$ cat src/rtl/seg7_scan_driver.sv
// Multiplexed common-anode 7-seg driver: edge-detected scan, double-buffered data.
// Ports: clk, clr_n, scan_in, load, data_in, dp_in -> a_to_g, dp, an, frame.
// Optional SEG7_LZ_BLANK_EN macro enables leading-zero blanking.
module seg7_scan_driver #(
  parameter int DIGITS = 4
) (
  input  logic                  clk,
  input  logic                  clr_n,
  input  logic                  scan_in,
  input  logic                  load,
  input  logic [4*DIGITS-1:0]   data_in,
  input  logic [DIGITS-1:0]     dp_in,
  output logic [6:0]            a_to_g,
  output logic                  dp,
  output logic [DIGITS-1:0]     an,
  output logic                  frame
);

  localparam int IW = (DIGITS > 1) ? $clog2(DIGITS) : 1;
  localparam logic [IW-1:0] LAST = IW'(DIGITS - 1);

  logic                s0;
  logic                s1;
  logic                rise;
  logic                wrap;
  logic                wrap_q;
  logic                pending;
  logic [IW-1:0]       idx;
  logic [4*DIGITS-1:0] disp;
  logic [4*DIGITS-1:0] shadow;
  logic [DIGITS-1:0]   disp_dp;
  logic [DIGITS-1:0]   shadow_dp;
  logic [3:0]          nib;
  logic [6:0]          seg;
  logic [DIGITS-1:0]   an_nx;
  logic                blank;

  assign rise = s0 & ~s1;
  assign wrap = rise & (idx == LAST);

  always_ff @(posedge clk or negedge clr_n) begin
    if (!clr_n) begin
      s0 <= 1'b0;
      s1 <= 1'b0;
    end else begin
      s0 <= scan_in;
      s1 <= s0;
    end
  end

  always_ff @(posedge clk or negedge clr_n) begin
    if (!clr_n) begin
      idx <= '0;
    end else if (rise) begin
      idx <= (idx == LAST) ? '0 : idx + 1'b1;
    end
  end

  // A load that coincides with the wrap bypasses the shadow so the
  // newest value is the one shown.
  always_ff @(posedge clk or negedge clr_n) begin
    if (!clr_n) begin
      disp      <= '0;
      disp_dp   <= '0;
      shadow    <= '0;
      shadow_dp <= '0;
      pending   <= 1'b0;
    end else if (load && wrap) begin
      disp    <= data_in;
      disp_dp <= dp_in;
      pending <= 1'b0;
    end else if (load) begin
      shadow    <= data_in;
      shadow_dp <= dp_in;
      pending   <= 1'b1;
    end else if (wrap && pending) begin
      disp    <= shadow;
      disp_dp <= shadow_dp;
      pending <= 1'b0;
    end
  end

  assign nib = disp[{idx, 2'b00} +: 4];

  always_comb begin
    seg = 7'b1111111;
    unique case (nib)
      4'h0: seg = 7'b0000001;
      4'h1: seg = 7'b1001111;
      4'h2: seg = 7'b0010010;
      4'h3: seg = 7'b0000110;
      4'h4: seg = 7'b1001100;
      4'h5: seg = 7'b0100100;
      4'h6: seg = 7'b0100000;
      4'h7: seg = 7'b0001111;
      4'h8: seg = 7'b0000000;
      4'h9: seg = 7'b0000100;
      4'hA: seg = 7'b0001000;
      4'hB: seg = 7'b1100000;
      4'hC: seg = 7'b0110001;
      4'hD: seg = 7'b1000010;
      4'hE: seg = 7'b0110000;
      4'hF: seg = 7'b0111000;
    endcase
  end

  always_comb begin
    an_nx      = '1;
    an_nx[idx] = 1'b0;
  end

`ifdef SEG7_LZ_BLANK_EN
  logic [DIGITS-1:0] lead;
  logic              run;

  // lead[i]: digit i and every digit above it are zero with dp off.
  // Digit 0 is never part of the leading run.
  always_comb begin
    lead = '0;
    run  = 1'b1;
    for (int i = DIGITS - 1; i > 0; i--) begin
      run     = run & (disp[4*i +: 4] == 4'h0) & ~disp_dp[i];
      lead[i] = run;
    end
  end

  assign blank = lead[idx];
`else
  assign blank = 1'b0;
`endif

  always_ff @(posedge clk or negedge clr_n) begin
    if (!clr_n) begin
      an     <= '1;
      a_to_g <= 7'b1111111;
      dp     <= 1'b1;
      wrap_q <= 1'b0;
      frame  <= 1'b0;
    end else begin
      an     <= an_nx;
      a_to_g <= blank ? 7'b1111111 : seg;
      dp     <= blank | ~disp_dp[idx];
      // Two stages so frame lines up with digit 0's anode.
      wrap_q <= wrap;
      frame  <= wrap_q;
    end
  end

endmodule

$ cat config.mk
export PLATFORM = ihp-sg13g2
export DESIGN_NAME = seg7_scan_driver
export DESIGN_NICKNAME = d
export VERILOG_FILES = /design/src/rtl/seg7_scan_driver.sv
export SDC_FILE = /design/constraint.sdc
export NUM_CORES = 1
export LEC_CHECK = 0
export ABC_AREA = 1
export BUFFER_PORTS_ARGS = -buffer_cell sg13g2_buf_2
export CAP_MARGIN = 20
export CORE_ASPECT_RATIO = 2
export CORE_MARGIN = 22
export CORE_UTILIZATION = 55
export CTS_CLUSTER_SIZE = 6
export DETAILED_ROUTE_END_ITERATION = 10
export GPL_TIMING_DRIVEN = 1
export HOLD_SLACK_MARGIN = 0.15
export PLACE_DENSITY = 0.78
export SETUP_SLACK_MARGIN = 0.5
export SLEW_MARGIN = 5
export SYNTH_ARGS = -nofsm -noshare
export SYNTH_HDL_FRONTEND = slang
export SYNTH_SLANG_ARGS = --single-unit
export TNS_END_PERCENT = 100
$ cat constraint.sdc
create_clock -name clk -period 2.9 [get_ports clk]
set_clock_uncertainty 0.05 [all_clocks]
set_input_delay 0.725 -clock clk [delete_from_list [all_inputs] [get_ports clk]]
set_output_delay 0.725 -clock clk [all_outputs]
set_load 0.1 [all_outputs]
==> impl_metrics.csv, run 1 <==
group,metric,value,unit
cells_and_area,layout-drive-gt1-share,0.175,
die,initial_core_utilization,0.568,
die,floorplan.die_area,20300,um^2
synthesis,avg_inst_size_synth,15.5,um^2
cts,clk_pin_slew,0.03,ns
worst_setup_path,cp_slowest_cell,"sg13g2_buf_2",
worst_setup_path,r2r-start,"idx[0]",
synthesis,syn-num-nets,354,
run,max_cap_viol_count,0,
die,die-height,181,um
hold_path,worstHoldPathType,"register to register",
run_status,violations,"max-fanout violations",
die,std_cell_rows,35,
cells_and_area,final.fill_count,472,
routing,vias_per_cell,5.58,
worst_setup_path,critical_path.n_buffers_inverters,2,
run_status,outcome,"finished, violations left",
synthesis,synth_seq_area_share,0.564,
global_routing,grt.total_usage,0.0607,
routing,drc_errors,0,
worst_setup_path,cpLargestDelayFamily,"buffers and inverters",
cells_and_area,final_cell_mix,"66 x sg13g2_inv_1, 64 x sg13g2_o21ai_1, 59 x sg13g2_dfrbpq_1",
place,port_buffers,36,
global_routing,grt_max_degree,17,
place,place_congestion,0.491,
worst_setup_path,worstSetupStartpoint,"dp",
cts,postCtsSetupRepairBufs,0,
worst_setup_path,start_kind,"register",
synthesis,count_of_distinct_cell_types_in_the_synthesized_netlist,21,
timing,report.final.setup_viol,0,
cts,clock_sinks,59,
die,boundaryPins,37,
cells_and_area,fin_nets,422,
global_routing,grt_first_pass_wirelength,13400,um
cells_and_area,final_common_cell,"sg13g2_inv_1",
place,place_hpwl,6370,um
power_and_ir_drop,vdd_drop_max,5.06,mV
cts,h-tree-depth,4,
die,taps,0,
timing,worst-slew-pin-transition,0.309,ns
timing,fanout_violations,1,
worst_setup_path,path_max_fanout,1,
synthesis,yosys_warnings,1,
timing,fin_crit_sh,0.519,
synthesis,netlist_area,5120,um^2
routing,routedWlPerCell,20.2,um
worst_setup_path,crit_path_cell_trace,"inv_1, buf_2",
timing,final_report_hold_violation_count,0,
power_and_ir_drop,p_leak,229,nW
timing,grt_setup_unrepaired,"false",
global_routing,overflow,0,
routing,drt_iter0_drc,142,
cts,ctsRootBufferMaster,"sg13g2_buf_4",
place,post_dp_cell_area,5440,um^2
die,floorplan.core_area,9020,um^2
global_routing,initial_antenna_violation_count,0,
worst_setup_path,setup.worst_path.end_class,"primary output",
cts,clk_latency,0.32,ns
cells_and_area,antenna_cells,0,
worst_setup_path,timing.critical_path.required,2.12,ns
power_and_ir_drop,pwr_cell_area,528,nW/um^2
timing,setup_tns,0,ns
worst_setup_path,setup_crit_path_kind,"register to primary output",
hold_path,hold_path_startpoint,"s0",
timing,timing_max_transition_violations_final,0,
cts,cts_inserted_buffers,17,
routing,detailroute.via_count,2237,
worst_setup_path,critical_path.max_stage_delay,0.21,ns
die,die_x,112,um
synthesis,netlist_instances,330,
timing,final_min_period,1.50,ns
cells_and_area,area_growth,14.7,%
global_routing,vias_in_the_first_global_route,2203,
routing,firstDrtPassIters,4,
timing,relative_max_transition_margin,0.877,
timing,maxClockFrequency,665,MHz
routing,routed_wirelength,8110,um
routing,final_ant_viol_nets,0,
cts,cts_tree,"done",
synthesis,ys_seq_elements,59,
cts,cts_max_path_buffers,2,
cells_and_area,final_design_area_no_fill,5880,um^2
worst_setup_path,worst-endpoint-arrival,0.73,ns
power breakdown:
group          switching, mW  internal, mW  total (mW)
logic                  0.654         0.264       0.919
clock network          0.222         0.419       0.641
registers             0.0834          1.46        1.55
total                  0.960          2.15        3.11
registers in the layout, indices dropped and copies added, names as in the netlist, 2 cells and up:
name and cells:
disp_dp 4, idx 2, disp 16, a_to_g 7, an 4, shadow 16
shadow_dp 4
repair_timing:
| action | CTS | global route |
|---|---|---|
| hold endpoints to repair | 1 | 0 |
| gates resized for setup | 0 | 0 |
| hold buffers | 1 | 0 |
cells by family after synthesis:
family          Yosys count  synth area share
buf+inv                  77             0.107
flops                    59             0.564
simple gates            101             0.161
compound gates           92             0.165
xor+xnor                  1           0.00283
cell usage after synthesis, drive strengths merged:
library cell	count	area share
dfrbpq	59	0.56
buf	15	0.040
inv	62	0.067
o21ai	64	0.11
nor2b	5	0.0089
a21o	1	0.0025
a21oi	25	0.045
nor2	28	0.046
a22oi	2	0.0042
nor3	3	0.0067
nand2	55	0.081
xnor2	1	0.0028
nand2b	1	0.0028
nand3	9	0.016
final timing paths:
check	slack (ns)	to	depth (start not counted)
max	1.40	dp	2
min	0.17	s1	0
max reg2reg	1.44	shadow_dp[0]	9
min reg2reg	0.17	s1	0
max in group asynchronous	1.54	frame	4
min in group asynchronous	0.58	shadow[5]	1
per-stage QoR:
stage          worst slack (ns)   util  hold slack [ns]  power, mW  cells
2_1_floorplan              1.51      -            0.134       2.30    330
3_3_place_gp               1.13  0.604            0.135       2.44    378
3_5_place_dp               1.10  0.604            0.136       2.46    378
4_1_cts                    1.37  0.652            0.169       3.12    401
5_1_grt                    1.26  0.652            0.178       3.26    401
6_report                   1.40  0.652            0.166       3.11    401
layout make-up:
| type | count | area, um^2 | area share |
|---|---|---|---|
| Sequential cell | 59 | 2890 | 0.492 |
| Multi-Input combinational cell | 194 | 1690 | 0.287 |
| Timing Repair Buffer | 64 | 539 | 0.0917 |
| Clock buffer | 17 | 392 | 0.0667 |
| Inverter | 62 | 343 | 0.0583 |
| Clock inverter | 5 | 27.2 | 0.00463 |
layer usage:
| layer | routed length, um | GRT usage | vias to the layer above |
|---|---|---|---|
| Metal1 | - | - | 1228 |
| Metal2 | 4910 | 0.174 | 963 |
| Metal3 | 2780 | 0.0741 | 46 |
| Metal4 | 418 | 0.00720 | 0 |
| Metal5 | 0 | 0 | - |
No activity file was read; power rests on OpenSTA's default activity.
==> run 2, diff against run 1 <==
- ABC_AREA: 1 -> 0
- CORE_UTILIZATION: 55 -> 51
- PLACE_DENSITY: 0.78 -> 0.77
- clock period: 2.9 -> 1.3 ns (I/O delays scaled with it)
==> impl_metrics.csv, run 2 <==
group,metric,value,unit
cts,clk_latency,0.33,ns
place,place_hpwl,5720,um
worst_setup_path,worstReg2RegEnd,"a_to_g[3]",
cells_and_area,final_cell_mix,"56 x sg13g2_dfrbpq_1, 43 x sg13g2_o21ai_1, 33 x sg13g2_buf_2",
place,dp.cells,290,
routing,final_ant_viol_nets,0,
cts,h-tree-depth,4,
run_status,violations,"max-fanout violations",
die,boundaryPins,37,
power_and_ir_drop,vdd_drop_max,21.1,mV
synthesis,yosys.area.top_type,"sg13g2_dfrbpq_1",
die,initial_core_utilization,0.520,
synthesis,synth_seq_area_share,0.591,
timing,setup_tns,0,ns
power_and_ir_drop,power.sequential.fraction,0.449,
worst_setup_path,setup.worst_path.end_class,"register",
cells_and_area,multiInputGateArea,1770,um^2
cells_and_area,final_design_area_no_fill,6870,um^2
routing,routedLengthmetal2,5330,um
timing,final_report_hold_violation_count,0,
power_and_ir_drop,p_switching,2.17,mW
cells_and_area,finalNonFillerCells,358,
global_routing,grt.total_usage,0.0615,
timing,fanout_violations,1,
cts,cts_tree,"done",
run_status,outcome,"finished, violations left",
worst_setup_path,path_max_fanout,6,
timing,worst-slew-pin-transition,0.192,ns
hold_path,worstHoldPathType,"register to register",
global_routing,grt_max_degree,17,
global_routing,vias_in_the_first_global_route,2089,
worst_setup_path,worst-endpoint-arrival,1.30,ns
routing,routed-wl-metal3,2820,um
timing,grt_setup_unrepaired,"true",
worst_setup_path,r2r_cells,5,
worst_setup_path,setup_crit_path_kind,"register to register",
worst_setup_path,timing.critical_path.required,1.46,ns
die,floorplan.core_area,9410,um^2
synthesis,netlist_instances,237,
hold_path,worst_hold_path.endpoint,"s1",
place,port_buffers,36,
synthesis,yosys-top-cells-area,"sg13g2_dfrbpq_1 59%, sg13g2_o21ai_1 8.0%, sg13g2_mux2_1 7.4%, sg13g2_nand2b_1 4.5%, sg13g2_mux4_1 3.9%",
power_and_ir_drop,p_leak,234,nW
die,die-height,183,um
synthesis,netlist_area,4890,um^2
synthesis,syn-num-nets,261,
cells_and_area,area_growth,40.4,%
routing,firstDrtPassIters,4,
cts,ctsRootBufferMaster,"sg13g2_buf_4",
cells_and_area,layout_top_registers,"disp x16, shadow x16, a_to_g x7",
synthesis,ys_seq_elements,59,
cts,cts_inserted_buffers,17,
die,taps,0,
hold_path,worst_hold_path_depth,0,
synthesis,yosys_warnings,1,
timing,timing_max_transition_violations_final,0,
timing,maxClockFrequency,878,MHz
die,std_cell_rows,36,
cells_and_area,layout-drive-gt1-share,0.341,
die,floorplan.die_area,20700,um^2
routing,drc_errors,0,
synthesis,count_of_distinct_cell_types_in_the_synthesized_netlist,29,
worst_setup_path,start_kind,"register",
synthesis,avg_inst_size_synth,20.6,um^2
synthesis,synth_top_cells_by_count,"59 x sg13g2_dfrbpq_1, 43 x sg13g2_o21ai_1, 24 x sg13g2_nand2b_1",
timing,final_min_period,1.14,ns
power_and_ir_drop,switching_share,0.276,
worst_setup_path,r2r-start,"idx[1]",
cts,clk_pin_slew,0.03,ns
timing,report.final.setup_viol,0,
routing,detailroute.via_count,1998,
power_and_ir_drop,combPwrFrac,0.351,
worst_setup_path,reg2reg_setup_slack,0.16,ns
hold_path,hold_path_startpoint,"s0",
power_and_ir_drop,pwr_cell_area,1150,nW/um^2
cells_and_area,antenna_cells,0,
synthesis,synth_top_cell_area_share,0.591,
place,post_dp_cell_area,5420,um^2
cells_and_area,final.fill_count,373,
global_routing,grt_first_pass_wirelength,13200,um
routing,routedWlPerCell,23.5,um
synthesis,synth_most_common_cell,"sg13g2_dfrbpq_1",
global_routing,initial_antenna_violation_count,0,
routing,vias_per_cell,5.58,
run,max_cap_viol_count,0,
place,place_congestion,0.491,
cts,cts_max_path_buffers,2,
routing,route.metal4.wl,257,um
cells_and_area,seq_area,2900,um^2
cells_and_area,final_common_cell,"sg13g2_dfrbpq_1",
power_and_ir_drop,intPower,5.70,mW
timing,relative_max_transition_margin,0.923,
power_and_ir_drop,pwr-share-clk,0.200,
routing,drt_iter0_drc,89,
routing,routed_wirelength,8410,um
cells_and_area,fin_nets,369,
die,die_x,113,um
global_routing,overflow,0,
timing,fin_crit_sh,0.876,
synthesis,synth_ff_type,"sg13g2_dfrbpq_1",
timing,hold_ws,0.160,ns
cts,clock_sinks,59,
[run 2: cell types whose count changed after synthesis, moves of 5 or more]
cell,change
sg13g2_nor2_1,-14
sg13g2_mux4_1,+5
sg13g2_a21oi_1,-23
sg13g2_buf_2,-8
sg13g2_inv_1,-49
sg13g2_nand3_1,-8
sg13g2_buf_8,+5
sg13g2_mux2_1,+20
sg13g2_nand2_1,-28
sg13g2_o21ai_1,-21
sg13g2_nor2_2,-9
sg13g2_nand2b_1,+24
[run 2: logic make-up (layout without fill, tap and decap cells)]
logic type / Yosys count / count (layout) / share of synthesized area
flops: 59 / 59 / 0.591
mux: 25 / 25 / 0.113
buf+inv: 29 / 150 / 0.0638
simple gates: 73 / 73 / 0.132
xor+xnor: 3 / 3 / 0.00890
compound gates: 48 / 48 / 0.0912
[run 2: worst max path at each step]
stage,to,cells past startpoint,from
after floorplan,a_to_g[1],6,idx[1]
after global placement,disp[15],6,load
after detailed placement,disp[0],6,load
after CTS,a_to_g[1],4,idx[1]
after global routing,a_to_g[3],5,idx[1]
final,a_to_g[3],5,idx[1]
[run 2: worst max-delay path, cell delays in order (launching register included)]
cell	delay [ns]
sg13g2_dfrbpq_2	0.24
sg13g2_mux4_1	0.32
sg13g2_buf_1	0.11
sg13g2_xnor2_1	0.12
sg13g2_o21ai_1	0.11
sg13g2_o21ai_1	0.06
[run 2: power groups by stage]
stage / combinational, mW / sequential, mW / clock [mW]
floorplan: 1.93 / 3.49 / 0
global placement: 2.05 / 3.55 / 0
detailed placement: 2.09 / 3.57 / 0
CTS: 2.50 / 3.54 / 1.60
global route: 2.95 / 3.58 / 1.69
finish: 2.76 / 3.54 / 1.58
[run 2: per-layer routing]
metal	vias to the layer above	GRT usage	part of all wire
Metal4	0	0.00115	0.031
Metal3	47	0.0775	0.34
Metal5	-	0	0
Metal2	869	0.179	0.63
Metal1	1082	-	-
[run 2: through the flow]
step | worst slack, ns | power [mW] | utilization
2_1_floorplan | 0.280 | 5.41 | -
3_3_place_gp | 0.153 | 5.60 | 0.577
3_5_place_dp | 0.125 | 5.66 | 0.577
4_1_cts | 0.197 | 7.64 | 0.706
5_1_grt | 0.0948 | 8.22 | 0.730
6_report | 0.161 | 7.88 | 0.730
[run 2: cell type report]
cell class                      count  share of cell area
Inverter                           14              0.0148
Timing Repair Buffer              104               0.235
Sequential cell                    59               0.422
Multi-Input combinational cell    149               0.257
Clock buffer                       27              0.0676
Clock inverter                      5             0.00396
[run 2: repair_timing]
item | in CTS | in global routing
pin swaps | 7 | 5
resized for setup | 40 | 11
hold buffers | 22 | 0
setup endpoints to repair | 61 | 62
hold endpoints to repair | 22 | 0
setup buffers | 10 | 4
==> run 3, diff against run 2 <==
- ABC_CLOCK_PERIOD_IN_PS: unset -> 1500
- CORE_UTILIZATION: 51 -> 55
- PLACE_DENSITY: 0.77 -> 0.79
- RECOVER_POWER: unset -> 25
- clock period: 1.3 -> 1.5 ns (I/O delays scaled with it)
==> impl_metrics.csv, run 3 (same netlist as run 2, synthesis figures left out) <==
group,metric,value,unit
worst_setup_path,timing.critical_path.required,1.65,ns
cts,cts_inserted_buffers,17,
hold_path,worst_hold_path_depth,0,
cts,cts_max_path_buffers,2,
place,post_dp_cell_area,5270,um^2
routing,drt_iter0_drc,124,
timing,maxClockFrequency,820,MHz
routing,detailroute.via_count,2180,
global_routing,grtUsagemetal3,0.0786,
worst_setup_path,setup_crit_path_kind,"register to register",
die,boundaryPins,37,
timing,fanout_violations,1,
worst_setup_path,cpLargestDelayFamily,"multiplexers",
cts,ctsRootBufferMaster,"sg13g2_buf_4",
worst_setup_path,path_max_fanout,6,
power_and_ir_drop,vdd_drop_max,24.9,mV
cts,clk_latency,0.33,ns
worst_setup_path,critical_path.n_buffers_inverters,0,
global_routing,overflow,0,
cells_and_area,final.fill_count,337,
global_routing,grt.total_usage,0.0664,
run_status,violations,"max-fanout violations",
timing,worst-slew-pin-transition,0.222,ns
run,max_cap_viol_count,0,
hold_path,worst_hold_path.endpoint,"frame",
routing,routed_wirelength,9070,um
power_and_ir_drop,combPwrFrac,0.369,
global_routing,global_route.peak_usage_layer,"Metal2",
timing,setup_tns,0,ns
power_and_ir_drop,p_switching,1.98,mW
power_and_ir_drop,power.sequential.fraction,0.438,
timing,grt_setup_unrepaired,"true",
power_and_ir_drop,p_leak,204,nW
die,std_cell_rows,35,
routing,drc_errors,0,
timing,fin_crit_sh,0.813,
cells_and_area,layout_top_registers,"disp x16, shadow x16, a_to_g x7",
die,taps,0,
timing,relative_max_transition_margin,0.912,
power_and_ir_drop,pwr_cell_area,1050,nW/um^2
worst_setup_path,critical_path.max_stage_delay,0.38,ns
routing,routedWlPerCell,25.5,um
worst_setup_path,crit_path_cell_trace,"mux4_1, xnor2_1, o21ai_1, o21ai_1",
worst_setup_path,cp_slowest_cell,"sg13g2_mux4_1",
cells_and_area,final_design_area_no_fill,6590,um^2
cells_and_area,layout-drive-gt1-share,0.323,
cells_and_area,fin_nets,368,
power_and_ir_drop,pwr-share-clk,0.193,
worst_setup_path,setup.worst_path.end_class,"register",
run_status,outcome,"finished, violations left",
global_routing,vias_in_the_first_global_route,2014,
routing,vias_per_cell,6.12,
routing,final_ant_viol_nets,0,
cts,cts_tree,"done",
place,place_congestion,0.494,
cts,clock_sinks,59,
power_and_ir_drop,intPower,4.97,mW
cts,h-tree-depth,4,
worst_setup_path,start_kind,"register",
timing,final_report_hold_violation_count,0,
cells_and_area,antenna_cells,0,
hold_path,hold_path_startpoint,"wrap_q",
global_routing,grt.metal4_usage,0.00151,
die,floorplan.core_area,8760,um^2
timing,timing_max_transition_violations_final,0,
place,port_buffers,36,
worst_setup_path,critical_path.most_common_cell,"sg13g2_o21ai_1",
global_routing,initial_antenna_violation_count,0,
hold_path,worstHoldPathType,"register to register",
timing,report.final.setup_viol,0,
die,floorplan.die_area,19600,um^2
power_and_ir_drop,fin_total_pwr,6.95,mW
worst_setup_path,r2r_cells,4,
worst_setup_path,worstReg2RegEnd,"a_to_g[3]",
worst_setup_path,worst-endpoint-arrival,1.37,ns
place,place_hpwl,5780,um
cells_and_area,final_cell_mix,"58 x sg13g2_dfrbpq_1, 48 x sg13g2_buf_1, 44 x sg13g2_buf_8",
cells_and_area,area_growth,34.7,%
die,die_x,111,um
global_routing,grt_max_degree,17,
global_routing,global_route.usage.metal2,0.203,
timing,final_min_period,1.22,ns
worst_setup_path,reg2reg_setup_slack,0.28,ns
routing,firstDrtPassIters,4,
global_routing,grt_first_pass_wirelength,13600,um
power_and_ir_drop,switching_share,0.285,
die,initial_core_utilization,0.558,
cells_and_area,final_common_cell,"sg13g2_dfrbpq_1",
die,die-height,177,um
worst_setup_path,r2r-start,"idx[1]",
cts,clk_pin_slew,0.03,ns
==> run 3: cell types whose count changed in the layout (fill, tap and decap cells not counted), sizes merged <==
cell,before,now
dlygate4sd3,22,1
buf,109,128
==> run 3: worst register-to-register path, stage delays in order, from the launching register on <==
cell,delay [ns]
sg13g2_dfrbpq_1,0.28
sg13g2_mux4_1,0.38
sg13g2_xnor2_1,0.16
sg13g2_o21ai_1,0.15
sg13g2_o21ai_1,0.08
==> run 3: worst max path at each step <==
stage	start	end	slack [ns]	cells after the start
floorplan	idx[1]	a_to_g[1]	0.48	6
global placement	load	disp[12]	0.29	6
detailed placement	load	disp_dp[1]	0.25	6
CTS	an[1]	an[1]	0.42	2
global route	idx[1]	disp[6]	0.24	6
finish	idx[1]	a_to_g[3]	0.28	4
==> run 3: layer usage <==
layer / share of wire / wire length [um] / vias up
Metal5: 0 / 0 / -
Metal4: 0.097 / 877 / 0
Metal3: 0.34 / 3130 / 120
Metal2: 0.56 / 5060 / 975
Metal1: - / - / 1085
==> run 3: cell type report <==
cell class                 instances  area, um^2  share of cell area
timing repair buffer             103        1360               0.206
clock inverter                     5        27.2             0.00413
inverter                          14         105              0.0160
sequential                        59        2890               0.439
clock buffer                      26         457              0.0694
multi-input combinational        149        1750               0.265
==> run 3: power groups by stage <==
stage	Clock, mW	Sequential (mW)	Combinational [mW]
2_1_floorplan	0	2.98	1.59
3_3_place_gp	0	3.04	1.73
3_5_place_dp	0	3.05	1.76
4_1_cts	1.36	3.04	2.22
5_1_grt	1.44	3.08	2.72
6_report	1.34	3.05	2.56
==> run 3: metrics by stage <==
step / hold slack, ns / instances / utilization / worst slack (ns)
after floorplan: 0.134 / 237 / - / 0.480
after global placement: 0.150 / 290 / 0.601 / 0.285
after detailed placement: 0.149 / 290 / 0.601 / 0.248
after CTS: 0.155 / 345 / 0.720 / 0.415
after global routing: 0.155 / 356 / 0.752 / 0.242
final: 0.162 / 356 / 0.752 / 0.281
==> run 3: timing repair <==
item,4_1_cts,5_1_grt
cloned,0,0
pin swaps,9,25
resized for setup,67,29
setup buffers,23,11
setup endpoints to repair,57,60
endpoints found under the hold margin,1,0
hold buffers,1,0
